`config.mk`:
```
export PLATFORM = ihp-sg13g2
export DESIGN_NAME = combination_lock_param
export DESIGN_NICKNAME = d
export VERILOG_FILES = /design/src/rtl/combination_lock_param.sv
export SDC_FILE = /design/constraint.sdc
export NUM_CORES = 1
export LEC_CHECK = 0
export BUFFER_PORTS_ARGS = -buffer_cell sg13g2_buf_2
export CAP_MARGIN = 20
export CORE_MARGIN = 25
export CORE_UTILIZATION = 50
export DETAILED_ROUTE_END_ITERATION = 8
export GPL_TIMING_DRIVEN = 0
export PLACE_DENSITY = 0.77
export SLEW_MARGIN = 20
export SYNTH_ARGS = -nofsm -noshare
export SYNTH_HDL_FRONTEND = slang
export SYNTH_SLANG_ARGS = --single-unit
export TNS_END_PERCENT = 50
```
`constraint.sdc`:
```
create_clock -name Clk -period 3.6 [get_ports Clk]
set_input_delay 0.36 -clock Clk [delete_from_list [all_inputs] [get_ports Clk]]
set_output_delay 0.36 -clock Clk [all_outputs]
set_load 0.02 [all_outputs]
```
`src/rtl/combination_lock_param.sv`:
```
// -----------------------------------------------------------------------------
// combination_lock_param
//
// Parametrised combination lock. A NUM_DIGITS-long code is entered one
// DIGIT_W-bit digit per rising edge of Enter. A wrong digit is only remembered
// in a mismatch flag, and the attempt is judged after the last digit, so the
// lock never reveals which digit was wrong. MAX_FAILS consecutive bad attempts
// put the lock into a timed LOCKOUT of LOCKOUT_CYCLES clocks. While open, the
// code can be re-programmed through a shadow register that is only committed
// once every digit has been entered.
//
// Ports:
//   Clk      in   system clock, rising edge
//   Reset_n  in   asynchronous active-low reset
//   Enter    in   digit-entry button level (debounced, synchronised upstream)
//   Digit    in   digit value sampled on a press
//   Program  in   level, request code programming while OPEN (hold to stay)
//   Relock   in   level, close the lock from OPEN or abort programming
//   state    out  LOCKED=00, OPEN=01, PROG=10, LOCKOUT=11
//   Lock     out  4'b1111 while OPEN or PROG, else 4'b0000
//   Alarm    out  high exactly while in LOCKOUT
//   Fails    out  consecutive failed-attempt count
// -----------------------------------------------------------------------------
module combination_lock_param #(
    parameter int DIGIT_W        = 4,
    parameter int NUM_DIGITS     = 3,
    parameter logic [NUM_DIGITS*DIGIT_W-1:0] DEFAULT_CODE = 12'hD79,
    parameter int MAX_FAILS      = 3,
    parameter int LOCKOUT_CYCLES = 16
) (
    input  logic                             Clk,
    input  logic                             Reset_n,
    input  logic                             Enter,
    input  logic [DIGIT_W-1:0]               Digit,
    input  logic                             Program,
    input  logic                             Relock,
    output logic [1:0]                       state,
    output logic [3:0]                       Lock,
    output logic                             Alarm,
    output logic [$clog2(MAX_FAILS+1)-1:0]   Fails
);

    localparam int CODE_W = NUM_DIGITS * DIGIT_W;
    localparam int IDX_W  = (NUM_DIGITS > 1) ? $clog2(NUM_DIGITS) : 1;
    localparam int TMR_W  = (LOCKOUT_CYCLES > 1) ? $clog2(LOCKOUT_CYCLES) : 1;
    localparam int FAIL_W = $clog2(MAX_FAILS + 1);

    localparam logic [IDX_W-1:0]  LAST_IDX  = IDX_W'(NUM_DIGITS - 1);
    localparam logic [TMR_W-1:0]  TMR_LOAD  = TMR_W'(LOCKOUT_CYCLES - 1);
    localparam logic [FAIL_W-1:0] FAIL_MAX  = FAIL_W'(MAX_FAILS);

    typedef enum logic [1:0] {
        ST_LOCKED  = 2'b00,
        ST_OPEN    = 2'b01,
        ST_PROG    = 2'b10,
        ST_LOCKOUT = 2'b11
    } state_t;

    // Digit 0 occupies the most-significant field of the code word.
    function automatic logic [DIGIT_W-1:0] get_digit(
        input logic [CODE_W-1:0] code,
        input logic [IDX_W-1:0]  idx
    );
        int lsb;
        lsb = (NUM_DIGITS - 1 - int'(idx)) * DIGIT_W;
        return code[lsb +: DIGIT_W];
    endfunction

    function automatic logic [CODE_W-1:0] set_digit(
        input logic [CODE_W-1:0]  code,
        input logic [IDX_W-1:0]   idx,
        input logic [DIGIT_W-1:0] dig
    );
        logic [CODE_W-1:0] res;
        int lsb;
        res = code;
        lsb = (NUM_DIGITS - 1 - int'(idx)) * DIGIT_W;
        res[lsb +: DIGIT_W] = dig;
        return res;
    endfunction

    state_t              state_q, state_d;
    logic [IDX_W-1:0]    idx_q, idx_d;
    logic                mism_q, mism_d;
    logic [FAIL_W-1:0]   fails_q, fails_d;
    logic [TMR_W-1:0]    timer_q, timer_d;
    logic [CODE_W-1:0]   code_q, code_d;
    logic [CODE_W-1:0]   shadow_q, shadow_d;
    logic                enter_q;
    logic [3:0]          lock_q, lock_d;
    logic                alarm_q, alarm_d;

    logic                press_s;
    logic                digit_miss_s;
    logic [FAIL_W:0]     fails_inc_s;
    logic [CODE_W-1:0]   shadow_wr_s;

    // Rising-edge detect on Enter; a held button yields exactly one press.
    assign press_s      = Enter & ~enter_q;
    assign digit_miss_s = (Digit != get_digit(code_q, idx_q));
    // One bit wider than Fails so the increment cannot wrap before compare.
    assign fails_inc_s  = {1'b0, fails_q} + {{FAIL_W{1'b0}}, 1'b1};
    assign shadow_wr_s  = set_digit(shadow_q, idx_q, Digit);

    // Next-state and datapath decode for the lock FSM.
    always_comb begin
        state_d  = state_q;
        idx_d    = idx_q;
        mism_d   = mism_q;
        fails_d  = fails_q;
        timer_d  = timer_q;
        code_d   = code_q;
        shadow_d = shadow_q;

        case (state_q)
            ST_LOCKED: begin
                if (press_s) begin
                    if (idx_q == LAST_IDX) begin
                        idx_d  = {IDX_W{1'b0}};
                        mism_d = 1'b0;
                        if (!(mism_q || digit_miss_s)) begin
                            state_d = ST_OPEN;
                            fails_d = {FAIL_W{1'b0}};
                        end else if (fails_inc_s < (FAIL_W+1)'(MAX_FAILS)) begin
                            fails_d = fails_inc_s[FAIL_W-1:0];
                        end else begin
                            fails_d = FAIL_MAX;
                            state_d = ST_LOCKOUT;
                            timer_d = TMR_LOAD;
                        end
                    end else begin
                        idx_d  = idx_q + IDX_W'(1);
                        mism_d = mism_q | digit_miss_s;
                    end
                end else begin
                    state_d = ST_LOCKED;
                end
            end

            ST_OPEN: begin
                if (Relock) begin
                    state_d = ST_LOCKED;
                    idx_d   = {IDX_W{1'b0}};
                    mism_d  = 1'b0;
                end else if (Program) begin
                    state_d  = ST_PROG;
                    idx_d    = {IDX_W{1'b0}};
                    shadow_d = code_q;
                end else begin
                    state_d = ST_OPEN;
                end
            end

            ST_PROG: begin
                if (Relock) begin
                    state_d = ST_LOCKED;
                    idx_d   = {IDX_W{1'b0}};
                    mism_d  = 1'b0;
                end else if (!Program) begin
                    state_d = ST_OPEN;
                    idx_d   = {IDX_W{1'b0}};
                end else if (press_s) begin
                    shadow_d = shadow_wr_s;
                    if (idx_q == LAST_IDX) begin
                        code_d  = shadow_wr_s;
                        state_d = ST_LOCKED;
                        idx_d   = {IDX_W{1'b0}};
                        mism_d  = 1'b0;
                    end else begin
                        idx_d = idx_q + IDX_W'(1);
                    end
                end else begin
                    state_d = ST_PROG;
                end
            end

            ST_LOCKOUT: begin
                idx_d = {IDX_W{1'b0}};
                // The exit edge is the one where the timer already reads 0,
                // which yields exactly LOCKOUT_CYCLES cycles in this state.
                if (timer_q == {TMR_W{1'b0}}) begin
                    state_d = ST_LOCKED;
                    fails_d = {FAIL_W{1'b0}};
                end else begin
                    timer_d = timer_q - TMR_W'(1);
                end
            end

            default: begin
                state_d = ST_LOCKED;
                idx_d   = {IDX_W{1'b0}};
                mism_d  = 1'b0;
            end
        endcase
    end

    // Output decode from the next state so the outputs can be registered.
    always_comb begin
        lock_d  = 4'b0000;
        alarm_d = 1'b0;
        if ((state_d == ST_OPEN) || (state_d == ST_PROG)) begin
            lock_d = 4'b1111;
        end else begin
            lock_d = 4'b0000;
        end
        if (state_d == ST_LOCKOUT) begin
            alarm_d = 1'b1;
        end else begin
            alarm_d = 1'b0;
        end
    end

    // State, datapath and output registers.
    always_ff @(posedge Clk or negedge Reset_n) begin
        if (!Reset_n) begin
            state_q  <= ST_LOCKED;
            idx_q    <= {IDX_W{1'b0}};
            mism_q   <= 1'b0;
            fails_q  <= {FAIL_W{1'b0}};
            timer_q  <= {TMR_W{1'b0}};
            code_q   <= DEFAULT_CODE;
            shadow_q <= {CODE_W{1'b0}};
            enter_q  <= 1'b0;
            lock_q   <= 4'b0000;
            alarm_q  <= 1'b0;
        end else begin
            state_q  <= state_d;
            idx_q    <= idx_d;
            mism_q   <= mism_d;
            fails_q  <= fails_d;
            timer_q  <= timer_d;
            code_q   <= code_d;
            shadow_q <= shadow_d;
            enter_q  <= Enter;
            lock_q   <= lock_d;
            alarm_q  <= alarm_d;
        end
    end

    assign state = state_q;
    assign Lock  = lock_q;
    assign Alarm = alarm_q;
    assign Fails = fails_q;

endmodule

```
==> reports/results.ini, run 1 <==
[run_status]
status=finished, final reports clean

[die]
floorplan.rows=21
initial_core_util_pct=53.3
nWellTaps=0
ios=18
die_y_microns=134
fp.dieW_microns=134
die-area_sq_um=17900
core_area_sq_um=6590

[placement]
io_buffers=15
pre_cts_ws_ns=1.97
hpwl_microns=4990
gp_congestion=0.465

[power_and_ir_drop]
ir_drop_uv=1340
intPower_uw=840
p_clk_share_pct=16.5
power.leakage_nw=180
p_sw_share_pct=27.9
power.density_nw_per_um2=297
total_power_mw=1.16
seqPwrFrac_pct=54.9
combPwrFrac_pct=28.7
power.switching_uw=324

[cts]
cts_hold_buf=0
clock_path_buffers=2
clk_pin_slew_ns=0.04
cts_root_buf=buf_4
clk_latency_ns=0.22
cts_tree=built
cts_resized=0
cts_sinks=34
cts_buffers=9
htreeDepth=3
postCtsSetupBuffers=0

[logic_synthesis]
synth_cells=239
synth_area_sq_um=3510
ys_seq_area_share_pct=47.4
synth_warnings=1
yosys.area.top_type=dfrbpq_1
yosysTopAreaCellShare_pct=47.4
ys_ff_latch=34
synth_area_leaders=dfrbpq_1, o21ai_1, nand2_1
synth_cell_types=27
syn_area_per_cell_sq_um=14.7
syn-num-nets=248

[worst_setup_path]
critical-path-top-delay-family=buffers and inverters
path_max_fanout=8
critPathSlowestCell=dfrbpq_1
r2r-start=idx_q[1]
critPathMaxStageDelay_ns=0.28
worstSetupEndpointType=register
crit_buf_inv=4
arrival_ns=1.74
crit_cells=8
required_ns=3.69
cpMostUsedCell=buf_1
cp-startpoint=idx_q[1]
worstRegToRegCells=8
cp-start-kind=register
crit_type=register to register
crit_chain=buf_8 -> buf_1 -> nand2b_2 -> nor2_1 -> nand3_1 -> buf_1 -> buf_1 -> o21ai_1

[cells_and_area]
drive_above_1_share_pct=12.7
post-route-util_pct=59.4
nNetsFinal=288
filler_cell_count=392
area_growth_pct=11.4
antenna_cells_inserted=0

[drt]
vias=1733
drt-total-wl_microns=6530
drt_first_pass_iters=4
final_antenna_net_count=0
routed_via_density=6.12
drt-initial-drc-count=129
route.detailed.drc=0
wl_per_cell_microns=23.1

[grt]
grt_use_metal4_pct=0.155
grt_max_degree=9
grt-busiest-layer=Metal2
grtUsagemetal3_pct=8.41
grt_pass1_vias=1753
antenna_found_initial=0
grt_overflow=0
track_usage_pct=5.33
grt_pass1_wl_microns=10700
use_metal2_pct=13.3

[timing]
drv_slew=0
tns_ns=0
rsz0062_at_grt=no
fin_crit_sh_pct=46.0
max_slew.worst_pin.slew_ns=0.305
hold_viol_final=0
layout_min_cycle_time_ns=1.65
max-slew-margin-rel_pct=87.8
skew_ns=0.00555
max_freq_mhz=605
setup_ws_ns=1.95
setup_viol=0
drv_fanout=0

[worst_hold_path]
min-delay-path-class=primary input to register
min_path_cells=1
hp-start=Enter

[run]
max-cap-violations=0

[cell usage in the layout, fill, tap and decap left out, types with 2 or more instances in the layout]
master	count
o21ai_1	44
dfrbpq_1	34
nand2_1	31
inv_1	24
buf_2	22
buf_1	22
nor2_1	17
a21oi_1	17
a22oi_1	12
buf_4	9
nand2b_1	8
nor2b_1	5
nor4_1	5
nand3_1	4
and2_1	4
nor3_1	4
mux2_1	3
or2_1	3
a21o_1	3
xor2_1	2
xnor2_1	2
nor4_2	2
[cell type report]
class	count	area (sq um)	share of cell area, %
multi-input cells	171	1600	41.0
flip-flops and latches	34	1670	42.6
clock inverters	6	32.7	0.834
repair buffers	29	238	6.07
inverters	18	98.0	2.50
clock buffers	9	131	3.34
plain buffers	16	145	3.71
[power groups by stage]
stage	Combinational, mW	Clock, mW	Sequential [mW]
floorplan	0.230	0	0.647
global placement	0.313	0	0.643
detailed placement	0.329	0	0.647
CTS	0.332	0.196	0.639
global route	0.375	0.215	0.645
finish	0.334	0.192	0.639
[cells by family after synthesis]
| logic type | Yosys count | synth area share (%) |
|---|---|---|
| xor gates and xnor gates | 4 | 1.65 |
| DFF | 34 | 47.4 |
| AOI/OAI and AO/OA | 77 | 21.0 |
| muxes | 3 | 1.55 |
| and+or+nand+nor | 87 | 21.5 |
| buffers and inverters | 34 | 6.92 |
[synth_stat cells]
cell type / count
a21o_1: 3
a21oi_1: 17
a221oi_1: 1
a22oi_1: 12
and2_1: 4
buf_1: 8
buf_2: 7
buf_8: 1
dfrbpq_1: 34
inv_1: 18
mux2_1: 3
nand2_1: 31
nand2b_1: 8
nand2b_2: 1
nand3_1: 4
nand3b_1: 1
nor2_1: 17
nor2b_1: 5
nor2b_2: 1
nor3_1: 4
nor4_1: 5
nor4_2: 2
o21ai_1: 44
or2_1: 3
or4_1: 1
xnor2_1: 2
xor2_1: 2
[flip-flops by register name (all words and copies together) (netlist names)]
signal    flops
code_q       12
timer_q       4
enter_q       1
shadow_q      8
state         2
mism_q        1
idx_q         2
Fails         2
Alarm         1
Lock          1
[metrics by stage]
stage | instance area [sq um] | hold WS [ns] | instances
after floorplan | 3510 | 0.269 | 239
after global placement | 3650 | 0.284 | 254
after detailed placement | 3750 | 0.286 | 268
after CTS | 3910 | 0.225 | 283
after global routing | 3910 | 0.208 | 283
final | 3910 | 0.234 | 283
[path summary, 6_finish.rpt]
kind | to | slack [ns]
max reg2reg | code_q[5] | 1.95
max | code_q[5] | 1.95
max in group asynchronous | shadow_q[5] | 2.48
min | enter_q | 0.23
min in group asynchronous | state[1] | 0.53
min reg2reg | shadow_q[6] | 0.29
[worst register-to-register path: stages (launching register included)]
cell      delay (ns)
dfrbpq_1        0.28
buf_8           0.12
buf_1           0.18
nand2b_2        0.18
nor2_1          0.20
nand3_1         0.13
buf_1           0.12
buf_1           0.17
o21ai_1         0.13
[routing by layer]
metal,share of wire (%),routed length (microns)
Metal2,54,3510
Metal5,0,0
Metal4,2.9,189
Metal3,43,2830
Note: power is estimated with default switching activity, not from simulation.
==> run 2, diff against run 1 <==
--- a/config.mk
+++ b/config.mk
@@ -11,7 +11,7 @@
 export CORE_UTILIZATION = 50
 export DETAILED_ROUTE_END_ITERATION = 8
 export GPL_TIMING_DRIVEN = 0
-export PLACE_DENSITY = 0.77
+export PLACE_DENSITY = 0.8
 export SLEW_MARGIN = 20
 export SYNTH_ARGS = -nofsm -noshare
 export SYNTH_HDL_FRONTEND = slang
==> constraint.sdc (replaced) <==
create_clock -name Clk -period 1.33 [get_ports Clk]
set_input_delay 0.133 -clock Clk [delete_from_list [all_inputs] [get_ports Clk]]
set_output_delay 0.133 -clock Clk [all_outputs]
set_load 0.02 [all_outputs]
==> reports/results.ini, run 2 (synthesis results as in run 1) <==
[timing]
drv_fanout=0
layout_min_cycle_time_ns=1.25
max_freq_mhz=799
fin_crit_sh_pct=94.1
setup_viol=0
skew_ns=0.00470
max-slew-margin-rel_pct=87.7
tns_ns=0
rsz0062_at_grt=yes
max_slew.worst_pin.slew_ns=0.309
drv_slew=0
whs_ns=0.166
hold_viol_final=0

[cts]
cts_buffers=9
cts_tree=built
clk_pin_slew_ns=0.04
clk_latency_ns=0.22
cts_sinks=34
clock_path_buffers=2
htreeDepth=3
cts_root_buf=buf_4

[cells_and_area]
multi_input_area_sq_um=1620
seqCellArea_sq_um=1670
filler_cell_count=341
post-route-util_pct=62.4
final_cell_mix=o21ai_1, dfrbpq_1, nand2_1, buf_2, buf_1
nNetsFinal=301
largest_reg_flops=12
area_growth_pct=17.1
final_common_cell=o21ai_1
largest_register=code_q
antenna_cells_inserted=0
drive_above_1_share_pct=17.2
reg.largest.list=code_q x12, shadow_q x8, timer_q x4

[drt]
route.detailed.drc=0
routed_via_density=6.32
drt-metal2-wl_microns=3420
final_antenna_net_count=0
top_layer=Metal4
drt_first_pass_iters=4
drt-total-wl_microns=6870
routed-wl-metal3_microns=3030
drt-initial-drc-count=186
wl_per_cell_microns=23.2
vias=1872
dr_wl_metal4_microns=418

[worst_hold_path]
hp-start=Digit[3]
worstHoldEndpoint=code_q[7]
min-delay-path-class=primary input to register
min_path_cells=3

[grt]
grt_overflow=0
grt_pass1_vias=1799
grt_max_degree=9
track_usage_pct=5.41
grt_pass1_wl_microns=10900
antenna_found_initial=0

[run]
max-cap-violations=0

[die]
die-area_sq_um=17900
nWellTaps=0
ios=18
floorplan.rows=21
core_area_sq_um=6590
fp.dieW_microns=134
die_y_microns=134
initial_core_util_pct=53.3

[worst_setup_path]
r2r-start=idx_q[1]
cp-start-kind=register
worstSetupEndpointType=register
rr_endpoint=Lock[2]
worstRegToRegCells=7
path_max_fanout=4
required_ns=1.42
r2r_slack_ns=0.08
crit_type=register to register
arrival_ns=1.34

[power_and_ir_drop]
power.leakage_nw=181
power.density_nw_per_um2=801
ir_drop_uv=5850
total_power_mw=3.30

[placement]
hpwl_microns=4830
io_buffers=15
gp_congestion=0.485

[run_status]
status=finished, final reports clean

-- run 2: cell count changes in the layout (fill, tap and decap cells not counted), sizes merged --
cell         previous run  this run
dlygate4sd3             0         1
buf                    54        66
-- run 2: routing by layer --
metal,vias up,global-route usage [%]
Metal1,946,-
Metal2,845,13.4
Metal3,81,8.63
Metal4,0,0.207
Metal5,-,0
-- run 2: area by class of cell --
cell class	instances	area share (%)
Clock buffer	9	3.17
Inverter	18	2.38
Multi-Input combinational cell	171	39.4
Sequential cell	34	40.6
Clock inverter	6	0.794
Timing Repair Buffer	42	10.1
Buffer	16	3.53
-- run 2: timing repair --
item | in CTS | in global routing
endpoints found under the setup margin | 27 | 29
pin swaps | 3 | 9
endpoints found under the hold margin | 0 | 1
hold buffers | 0 | 1
setup buffers | 7 | 4
resized for setup | 7 | 13
-- run 2: worst max path at each step --
| stage | cells after the start | startpoint | end |
|---|---|---|---|
| global route | 7 | idx_q[1] | Fails[1] |
| floorplan | 5 | idx_q[1] | Fails[0] |
| finish | 7 | idx_q[1] | Lock[2] |
| CTS | 8 | state[1] | code_q[9] |
| global placement | 5 | idx_q[1] | Fails[1] |
| detailed placement | 8 | idx_q[1] | code_q[3] |
-- run 2: where the power goes --
| group | internal, mW | switching, mW |
|---|---|---|
| clock network | 0.261 | 0.253 |
| registers | 1.66 | 0.0758 |
| logic | 0.457 | 0.593 |
| total | 2.37 | 0.922 |
-- run 2: metrics by stage --
step	instance area, sq um	std cells	setup slack, ns
after global routing	4120	296	-0.0132
final	4120	296	0.0783
after floorplan	3510	239	0.169
after detailed placement	3760	269	-0.289
after global placement	3650	254	-0.0680
after CTS	4000	291	0.0218
-- run 2: worst max-delay path, cell delays in order (launching register included) --
cell      delay, ns
dfrbpq_2       0.21
buf_8          0.08
mux2_1         0.16
o21ai_1        0.12
xor2_1         0.13
buf_1          0.10
or4_1          0.23
o21ai_1        0.10
